## config.mk

```make
export PLATFORM = asap7
export DESIGN_NAME = mac_accumulator_flat
export DESIGN_NICKNAME = d
export VERILOG_FILES = /design/src/rtl/mac_pkg.sv /design/src/rtl/mac_accumulator_if.sv /design/src/rtl/mac_accumulator_array_multi.sv /design/src/rtl/mac_accumulator.sv /design/src/flat_wrapper.sv
export SDC_FILE = /design/constraint.sdc
export NUM_CORES = 1
export LEC_CHECK = 0
export BUFFER_PORTS_ARGS = -buffer_cell BUFx2_ASAP7_75t_R
export CAP_MARGIN = 20
export CORE_ASPECT_RATIO = 0.8
export CORE_UTILIZATION = 45
export CORNER = WC
export CTS_BUF_LIST = BUFx2_ASAP7_75t_R BUFx4_ASAP7_75t_R BUFx8_ASAP7_75t_R
export DETAILED_ROUTE_END_ITERATION = 6
export SYNTH_ARGS = -nofsm -noshare
export SYNTH_HDL_FRONTEND = slang
export SYNTH_HIERARCHICAL = 1
export SYNTH_MINIMUM_KEEP_SIZE = 0
export SYNTH_SLANG_ARGS = --single-unit
```

## constraint.sdc

```tcl
# times in ps, capacitances in fF
create_clock -name clk -period 1280 [get_ports clk]
set_input_delay 128 -clock clk [delete_from_list [all_inputs] [get_ports clk]]
set_output_delay 128 -clock clk [all_outputs]
set_load 5 [all_outputs]
```

## src/rtl/mac_pkg.sv

```systemverilog
// Shared types and constants for the multiply-accumulate stage.
package mac_pkg;

    localparam int OP_W   = 4;
    localparam int PROD_W = 8;

    typedef enum logic [1:0] {
        ACC   = 2'd0,
        FLUSH = 2'd1,
        HOLD  = 2'd2
    } state_t;

endpackage

```

## src/rtl/mac_accumulator_if.sv

```systemverilog
// Operand-in / result-out handshake bundle for mac_accumulator.
import mac_pkg::*;

interface mac_accumulator_if #(
    parameter int ACC_W   = 12,
    parameter int COUNT_W = 8
) ();

    logic               in_valid;
    logic               in_ready;
    logic [OP_W-1:0]    in_a;
    logic [OP_W-1:0]    in_b;
    logic               in_last;
    logic               out_valid;
    logic               out_ready;
    logic [ACC_W-1:0]   out_sum;
    logic               out_ovf;
    logic [COUNT_W-1:0] out_count;

    modport master (
        output in_valid, in_a, in_b, in_last, out_ready,
        input  in_ready, out_valid, out_sum, out_ovf, out_count
    );

    modport slave (
        input  in_valid, in_a, in_b, in_last, out_ready,
        output in_ready, out_valid, out_sum, out_ovf, out_count
    );

endinterface

```

## src/rtl/mac_accumulator_array_multi.sv

```systemverilog
// 4x4 unsigned array multiplier: shifted AND rows summed, purely combinational.
module array_multi
    import mac_pkg::*;
(
    input  logic [OP_W-1:0]   a,
    input  logic [OP_W-1:0]   b,
    output logic [PROD_W-1:0] p
);

    always_comb begin
        p = '0;
        for (int i = 0; i < OP_W; i++) begin
            if (b[i]) begin
                p = p + (PROD_W'(a) << i);
            end
        end
    end

endmodule

```

## src/rtl/mac_accumulator.sv

```systemverilog
// Streaming MAC: registered product stage, accumulate stage, and result hold FSM.
module mac_accumulator
    import mac_pkg::*;
#(
    parameter int ACC_W   = 12,
    parameter int COUNT_W = 8
) (
    input  logic              clk,
    input  logic              rst,
    mac_accumulator_if.slave  bus
);

    state_t              state;
    logic                in_ready;
    logic                accept;
    logic [PROD_W-1:0]   prod;

    logic                p_valid;
    logic                p_last;
    logic [PROD_W-1:0]   p_prod;

    logic [ACC_W-1:0]    acc;
    logic                ovf;
    logic [COUNT_W-1:0]  count;

    logic [ACC_W:0]      sum_ext;
    logic [ACC_W-1:0]    acc_next;
    logic                ovf_next;
    logic [COUNT_W-1:0]  count_next;

    logic                out_valid;
    logic [ACC_W-1:0]    out_sum;
    logic                out_ovf;
    logic [COUNT_W-1:0]  out_count;

    assign in_ready = (state == ACC);
    assign accept   = bus.in_valid && in_ready;

    array_multi u_mult (
        .a (bus.in_a),
        .b (bus.in_b),
        .p (prod)
    );

    // Extra top bit of sum_ext catches the carry leaving the accumulator.
    assign sum_ext    = {1'b0, acc} + {{(ACC_W + 1 - PROD_W){1'b0}}, p_prod};
    assign acc_next   = sum_ext[ACC_W-1:0];
    assign ovf_next   = ovf | sum_ext[ACC_W];
    assign count_next = (count == {COUNT_W{1'b1}}) ? count : count + 1'b1;

    always_ff @(posedge clk) begin
        if (rst) begin
            p_valid <= 1'b0;
            p_last  <= 1'b0;
            p_prod  <= '0;
            acc     <= '0;
            ovf     <= 1'b0;
            count   <= '0;
        end else begin
            p_valid <= accept;
            p_last  <= accept && bus.in_last;
            if (accept) begin
                p_prod <= prod;
            end
            if (p_valid) begin
                if (p_last) begin
                    acc   <= '0;
                    ovf   <= 1'b0;
                    count <= '0;
                end else begin
                    acc   <= acc_next;
                    ovf   <= ovf_next;
                    count <= count_next;
                end
            end
        end
    end

    always_ff @(posedge clk) begin
        if (rst) begin
            state     <= ACC;
            out_valid <= 1'b0;
            out_sum   <= '0;
            out_ovf   <= 1'b0;
            out_count <= '0;
        end else begin
            case (state)
                ACC: begin
                    if (accept && bus.in_last) begin
                        state <= FLUSH;
                    end
                end
                FLUSH: begin
                    if (p_valid && p_last) begin
                        state     <= HOLD;
                        out_valid <= 1'b1;
                        out_sum   <= acc_next;
                        out_ovf   <= ovf_next;
                        out_count <= count_next;
                    end
                end
                HOLD: begin
                    if (bus.out_ready) begin
                        state     <= ACC;
                        out_valid <= 1'b0;
                    end
                end
                default: begin
                    state <= ACC;
                end
            endcase
        end
    end

    assign bus.in_ready  = in_ready;
    assign bus.out_valid = out_valid;
    assign bus.out_sum   = out_sum;
    assign bus.out_ovf   = out_ovf;
    assign bus.out_count = out_count;

endmodule
```

## src/flat_wrapper.sv

```systemverilog
// flat-port wrapper written by rule: the top's interface ports become plain ports
module mac_accumulator_flat import mac_pkg::*;
#(
    parameter int ACC_W   = 12,
    parameter int COUNT_W = 8
)
  (clk, rst, bus_in_valid, bus_in_a, bus_in_b, bus_in_last, bus_out_ready, bus_in_ready, bus_out_valid, bus_out_sum, bus_out_ovf, bus_out_count);
  mac_accumulator_if #(.ACC_W(ACC_W), .COUNT_W(COUNT_W)) bus_i ();
  input  logic clk;
  input  logic rst;
  input wire logic [$bits(bus_i.in_valid)-1:0] bus_in_valid;
  input wire logic [$bits(bus_i.in_a)-1:0] bus_in_a;
  input wire logic [$bits(bus_i.in_b)-1:0] bus_in_b;
  input wire logic [$bits(bus_i.in_last)-1:0] bus_in_last;
  input wire logic [$bits(bus_i.out_ready)-1:0] bus_out_ready;
  output wire logic [$bits(bus_i.in_ready)-1:0] bus_in_ready;
  output wire logic [$bits(bus_i.out_valid)-1:0] bus_out_valid;
  output wire logic [$bits(bus_i.out_sum)-1:0] bus_out_sum;
  output wire logic [$bits(bus_i.out_ovf)-1:0] bus_out_ovf;
  output wire logic [$bits(bus_i.out_count)-1:0] bus_out_count;
  assign bus_i.in_valid = bus_in_valid;
  assign bus_i.in_a = bus_in_a;
  assign bus_i.in_b = bus_in_b;
  assign bus_i.in_last = bus_in_last;
  assign bus_i.out_ready = bus_out_ready;
  assign bus_in_ready = bus_i.in_ready;
  assign bus_out_valid = bus_i.out_valid;
  assign bus_out_sum = bus_i.out_sum;
  assign bus_out_ovf = bus_i.out_ovf;
  assign bus_out_count = bus_i.out_count;
  mac_accumulator #(.ACC_W(ACC_W), .COUNT_W(COUNT_W)) u_core (.clk(clk), .rst(rst), .bus(bus_i));
endmodule
```

==> flow_metrics.py, run 1 <==
metrics = {
    "cells_and_area": {
        "postLayoutCoreUtil_pct": 47.75,
        "areaGrowthSynthToFinish_pct": 3.486,
        "most_frequent_standard_cell_in_the_layout_excluding_fill_and_tap_cells": "DFFHQNx1_ASAP7_75t_R",
        "diodes": 0,
        "mostFrequentLayoutCells": "55 x DFFHQNx1_ASAP7_75t_R, 53 x INVx1_ASAP7_75t_R, 38 x BUFx2_ASAP7_75t_R",
        "final_layout_size_suffix_gt1_share_pct": 34.35,
        "finish.cell_count_without_fillers": 529,
        "ff_latch_area_sq_um": 16.04,
        "fillers": 648,
        "nets": 473,
        "multiInputGateArea_sq_um": 32.81,
    },
    "pwr": {
        "total_leakage_power_nw": 707.8,
        "ir_drop_mv": 0.5714,
        "power.density_cell_area_nw_per_um2": 1439,
    },
    "timing": {
        "unrepaired_setup_endpoints_after_global_routing": "false",
        "finalSetupViolations": 0,
        "finalHoldViolCount": 0,
        "slew_viol_final": 0,
        "final_min_period_over_clock_period_pct": 57.51,
        "final.setup_skew_ps": 9.924,
        "slew-limit-headroom_pct": 23.44,
        "measured_slew_at_the_worst_slew_check_pin_ps": 245.0,
        "min_clock_period_post_route_ps": 736.2,
        "achievable-frequency_mhz": 1358,
        "finalSetupTns_ps": 0,
    },
    "critical_path": {
        "critical_path_max_stage_delay_ps": 67,
        "critical_path_class": "input pin to flop",
        "r2r_cells": 6,
        "reg2reg_from": "u_core/p_last",
        "critical_path_arrival_ps": 801,
        "critPathSlowestCell": "FAx1_ASAP7_75t_R",
        "timing.critical_path.required_ps": 1345,
        "critical_path.endpoint_type": "flop",
        "worst-path-max-fanout": 12,
        "worst_path_most_repeated_cell": "FAx1_ASAP7_75t_R",
        "r2r_slack_ps": 722,
        "crit_path_start_kind": "input pin",
        "worstReg2RegEnd": "u_core/bus.out_sum[9]",
        "timing.critical_path.cells": "BUFx2 -> AO21x1 -> NAND2x1 -> AO22x1 -> AO32x1 -> FAx1 -> XNOR2x2 -> AND2x2 -> XNOR2x2 -> FAx1 -> FAx1 -> OR3x1 -> NOR2x1 -> AO221x1 -> OA211x2",
    },
    "cts": {
        "clk_latency_worst_skew_pair_ps": 91,
        "cts_repair_resize_count": 0,
        "cts-buffers-inserted": 5,
        "htree_levels": 2,
        "number_of_buffers_inserted_by_post_cts_setup_repair": 0,
        "number_of_hold_repair_buffers_added_at_the_cts_stage": 0,
        "cts_tree": "done",
        "root_buffer": "BUFx4_ASAP7_75t_R",
        "cts_buffer_depth": 2,
        "cts.sink_count": 55,
        "clk_transition_reported_paths_ps": 54,
    },
    "place": {
        "routabilityCongestion": 0.5996,
        "placed_instance_count": 521,
        "placement.io_buffers": 35,
        "total_half_perimeter_wirelength_after_legalization_and_detailed_placement_microns": 703.8,
    },
    "logic_synthesis": {
        "ys_ff_latch": 55,
        "yosys.cell_types.count": 40,
        "yosys_warnings": 34,
        "yosys.area.top_type": "DFFHQNx1_ASAP7_75t_R",
        "synthesis.area_per_instance_sq_um": 0.1195,
        "synthesis.instances": 462,
        "synth_async_sr_flop_share_pct": 0,
        "synth.yosys.seq_area_share_pct": 29.05,
        "syn_nets": 479,
        "synth_ff_type": "DFFHQNx1_ASAP7_75t_R",
        "synthesis.area_sq_um": 55.21,
        "yosysTopAreaCellShare_pct": 29.05,
        "netlist_top_cells_area": "DFFHQNx1_ASAP7_75t_R 29%, BUFx2_ASAP7_75t_R 5.9%, NAND2x1_ASAP7_75t_R 5.7%",
    },
    "hold_path": {
        "worstHoldPathType": "input pin to flop",
        "worstHoldEndpoint": "u_core/p_last",
        "hold_path_startpoint": "bus_in_last",
        "hold_path_depth": 2,
    },
    "grt": {
        "grt_pass1_vias": 3451,
        "globalRoute.totalOverflow": 0,
        "pin_count_of_the_biggest_net_entering_global_routing": 50,
        "grt_first_pass_wirelength_mm": 1.594,
        "grt_use_total_pct": 7.019,
    },
    "floorplan": {
        "die_y_microns": 11.91,
        "die-area_sq_um": 171.3,
        "total_core_area_sq_um": 119.7,
        "floorplan.die.width_microns": 14.38,
        "row_count": 36,
        "start_util_pct": 46.14,
        "io-pin-count": 36,
    },
    "routing": {
        "final_wirelength_microns": 988,
        "number_of_design_rule_violations_left_after_detail_routing": 0,
        "drt_pass1_iterations": 2,
        "detail_route.wirelength.m2_microns": 470,
        "postRouteAntennaNets": 0,
        "drt_iter0_drc": 113,
        "route.detailed.vias_per_inst": 7.310,
        "dr_wl_m3_microns": 423,
        "wl_m4_microns": 75,
        "routed_via_count": 3867,
        "wl_per_cell_microns": 1.868,
    },
    "run": {
        "timing.max_cap.violations": 0,
    },
    "status": {
        "status": "completed",
    },
}
-- metrics by stage --
stage / hold WS (ps) / cell area (sq um) / total power [W] / setup slack [ps]
floorplan: 81.57 / 55.21 / 0.00006166 / 470.2
global placement: 84.64 / 56.09 / 0.00006230 / 465.0
detailed placement: 85.36 / 56.09 / 0.00006236 / 451.5
CTS: 64.91 / 57.14 / 0.00008245 / 546.7
global route: 63.05 / 57.14 / 0.00008461 / 525.9
finish: 66.65 / 57.14 / 0.00008220 / 543.8
-- worst max-delay path: cells and delay by family --
kind / cells / cell delay, ps
simple gates: 4 / 123
xor+xnor: 2 / 109
fa+ha+maj: 3 / 166
buf+inv: 1 / 56
compound gates: 5 / 217
-- how the worst max path moves through the flow --
stage	from	end	slack, ps	cells after the start
after global placement	bus_in_a[0]	u_core/p_prod[6]	465	15
after CTS	bus_in_a[1]	u_core/p_prod[6]	547	15
after global routing	bus_in_a[1]	u_core/p_prod[6]	526	15
after detailed placement	bus_in_a[1]	u_core/p_prod[6]	451	15
after floorplan	bus_in_b[1]	u_core/p_prod[6]	470	17
final	bus_in_a[1]	u_core/p_prod[6]	544	15
-- logic make-up after synthesis --
group	synth area share, %
buffers and inverters	11.54
adder cells (fa/ha/maj)	2.667
AO/OA/AOI/OAI	25.17
flip-flops	29.05
AND/OR/NAND/NOR	26.91
XOR/XNOR	4.674
-- registers in the layout (all words and copies together), names as in the netlist --
register	cells
u_core/acc	12
u_core/bus.out_sum	12
u_core/bus.out_count	8
u_core/count	8
u_core/p_prod	8
u_core/state	2
u_core/bus.out_ovf	1
u_core/bus.out_valid	1
u_core/ovf	1
u_core/p_last	1
u_core/p_valid	1
-- cell usage after synthesis, drive strengths merged, types with 4 or more instances --
master	count
OA21	16
MAJ	5
DFFHQN	55
NAND2	36
OR4	8
NOR2	18
OA31	4
OR3	25
OA211	25
FA	4
AO32	8
AND3	24
INV	54
OR5	4
BUF	51
AO22	7
OR2	11
AOI211	4
AOI21	8
AO21	19
OAI21	11
AND2	29
XNOR2	13
-- per-layer routing --
metal | vias up | track usage, % | part of all wire, %
M6 | 0 | 0 | 0
M4 | 23 | 1.949 | 7.6
M5 | 0 | 1.172 | 1.9
M2 | 2135 | 19.19 | 48
M3 | 167 | 11.92 | 43
M7 | - | 0 | 0
M1 | 1542 | - | -
-- where the power goes --
| part | switching, W | internal [W] |
|---|---|---|
| Sequential | 0.00000172 | 0.0000414 |
| Combinational | 0.00000896 | 0.00000794 |
| Clock | 0.0000145 | 0.00000702 |
-- cell type report --
type                            count  area share, %
Clock inverter                      3         0.9441
Timing Repair Buffer               38          4.848
Tap cell                           72          3.674
Multi-Input combinational cell    302          57.41
Sequential cell                    55          28.07
Inverter                           54          4.159
Clock buffer                        5         0.8931
Note: power is estimated with default switching activity, not from simulation.
==> run 2: changes to the inputs <==
==> constraint.sdc (replaced) <==
# times in ps, capacitances in fF
create_clock -name clk -period 710 [get_ports clk]
set_input_delay 71 -clock clk [delete_from_list [all_inputs] [get_ports clk]]
set_output_delay 71 -clock clk [all_outputs]
set_load 5 [all_outputs]
==> flow_metrics.py, run 2 (same netlist as run 1, synthesis figures left out) <==
metrics = {
    "grt": {
        "globalRoute.busiestLayer": "M2",
        "globalRoute.totalOverflow": 0,
        "grt_first_pass_wirelength_mm": 1.679,
        "m2_usage_pct": 18.88,
        "pin_count_of_the_biggest_net_entering_global_routing": 50,
        "use_m4_pct": 2.293,
        "grt_pass1_vias": 3577,
        "grt_use_total_pct": 7.463,
        "groute.layer.m3.usage_pct": 13.47,
    },
    "timing": {
        "whs_ps": 11.34,
        "slew-limit-headroom_pct": 22.94,
        "final_min_period_over_clock_period_pct": 90.57,
        "slew_viol_final": 0,
        "finalHoldViolCount": 0,
        "final.setup_skew_ps": 6.066,
        "measured_slew_at_the_worst_slew_check_pin_ps": 246.6,
        "unrepaired_setup_endpoints_after_global_routing": "false",
        "finalSetupTns_ps": 0,
        "achievable-frequency_mhz": 1555,
        "min_clock_period_post_route_ps": 643.0,
        "finalSetupViolations": 0,
    },
    "pwr": {
        "comb_power_share_pct": 22.1,
        "ir_drop_mv": 0.8255,
        "sequentialPowerShare_pct": 52.6,
        "finalPower_w": 0.0001480,
        "p_int_w": 0.0001027,
        "total_leakage_power_nw": 725.3,
        "switching_share_pct": 30.11,
        "power.density_cell_area_nw_per_um2": 2547,
        "power.share.clock_pct": 25.3,
        "net-switching-power_w": 0.00004458,
    },
    "cts": {
        "root_buffer": "BUFx4_ASAP7_75t_R",
        "cts.sink_count": 55,
        "cts_repair_resize_count": 0,
        "cts-buffers-inserted": 5,
        "number_of_buffers_inserted_by_post_cts_setup_repair": 0,
        "htree_levels": 2,
        "cts_buffer_depth": 2,
        "number_of_hold_repair_buffers_added_at_the_cts_stage": 0,
        "cts_tree": "done",
        "clk_latency_worst_skew_pair_ps": 88,
        "clk_transition_reported_paths_ps": 49,
    },
    "place": {
        "placed_instance_count": 537,
        "total_half_perimeter_wirelength_after_legalization_and_detailed_placement_microns": 743.6,
        "placement.io_buffers": 35,
        "routabilityCongestion": 0.5805,
    },
    "cells_and_area": {
        "nets": 489,
        "mostFrequentLayoutCells": "55 x DFFHQNx1_ASAP7_75t_R, 53 x BUFx2_ASAP7_75t_R, 53 x INVx1_ASAP7_75t_R",
        "areaGrowthSynthToFinish_pct": 5.282,
        "diodes": 0,
        "final_layout_size_suffix_gt1_share_pct": 36.58,
        "most_frequent_standard_cell_in_the_layout_excluding_fill_and_tap_cells": "DFFHQNx1_ASAP7_75t_R",
        "top_regs": "u_core/acc x12, u_core/bus.out_sum x12",
        "finish.cell_count_without_fillers": 545,
    },
    "floorplan": {
        "start_util_pct": 46.14,
        "die_y_microns": 11.91,
        "row_count": 36,
        "die-area_sq_um": 171.3,
        "floorplan.die.width_microns": 14.38,
        "io-pin-count": 36,
        "total_core_area_sq_um": 119.7,
    },
    "critical_path": {
        "crit_path_start_kind": "input pin",
        "critical_path_class": "input pin to flop",
        "critical_path_arrival_ps": 709,
        "timing.critical_path.cells": "BUFx2 -> AND2x2 -> AO21x1 -> AO22x1 -> AO32x1 -> FAx1 -> XNOR2x2 -> AND2x2 -> XNOR2x2 -> FAx1 -> FAx1 -> OR3x1 -> NOR2x1 -> AO221x1 -> OA211x2",
        "worst-path-max-fanout": 6,
        "critical_path_max_stage_delay_ps": 64,
        "worst_path_most_repeated_cell": "FAx1_ASAP7_75t_R",
        "critical_path.endpoint_type": "flop",
        "r2r_slack_ps": 189,
        "critPathSlowestCell": "XNOR2x2_ASAP7_75t_R",
        "timing.critical_path.required_ps": 776,
    },
    "hold_path": {
        "worstHoldPathType": "input pin to flop",
    },
    "routing": {
        "final_wirelength_mm": 1.009,
        "wl_per_cell_microns": 1.851,
        "drt_pass1_iterations": 4,
        "postRouteAntennaNets": 0,
        "drt_iter0_drc": 126,
        "route.detailed.vias_per_inst": 7.090,
        "number_of_design_rule_violations_left_after_detail_routing": 0,
        "routed_via_count": 3864,
    },
    "status": {
        "status": "completed",
    },
    "run": {
        "timing.max_cap.violations": 0,
    },
}
==> run 2: final cells by class <==
class | count | area [sq um]
clock buffers | 6 | 0.5832
clock inverters | 2 | 0.2041
fillers | 633 | 61.54
inverters | 54 | 2.377
multi-input cells | 302 | 32.86
flip-flops and latches | 55 | 16.04
well taps | 72 | 2.100
repair buffers | 54 | 3.966
==> run 2: critical path, delay by kind of cell <==
kind	cells	cell delay, ps
AOI/OAI and AO/OA	5	197
xor gates and xnor gates	2	111
adders and majority gates	3	155
buffers and inverters	1	34
and+or+nand+nor	4	138
==> run 2: worst paths after layout <==
check,from,to,cells after the start
setup / recovery,bus_in_a[3],u_core/p_prod[6],15
hold / removal,bus_in_last,u_core/p_last,2
hold reg to reg,u_core/bus.out_ovf,u_core/bus.out_ovf,1
setup reg to reg,u_core/p_prod[0],u_core/bus.out_sum[9],7
==> run 2: power by group through the flow <==
stage | Clock (W) | Combinational (W) | Sequential [W]
2_1_floorplan | 0 | 0.0000309 | 0.0000803
3_3_place_gp | 0 | 0.0000325 | 0.0000811
3_5_place_dp | 0 | 0.0000326 | 0.0000811
4_1_cts | 0.0000377 | 0.0000328 | 0.0000779
5_1_grt | 0.0000401 | 0.0000344 | 0.0000782
6_report | 0.0000374 | 0.0000327 | 0.0000779
==> run 2: through the flow <==
stage	cell area [sq um]	setup slack, ps	utilization (%)
after floorplan	55.61	-28.21	-
after global placement	57.34	-20.92	47.92
after detailed placement	57.34	-30.94	47.92
after CTS	58.13	62.75	48.57
after global routing	58.13	43.63	48.57
final	58.13	66.97	48.57
==> run 2: per-layer routing <==
layer	part of all wire (%)	wire (microns)
M2	47	471
M7	0	0
M4	6.8	69
M6	0	0
M3	44	439
M5	2.7	27
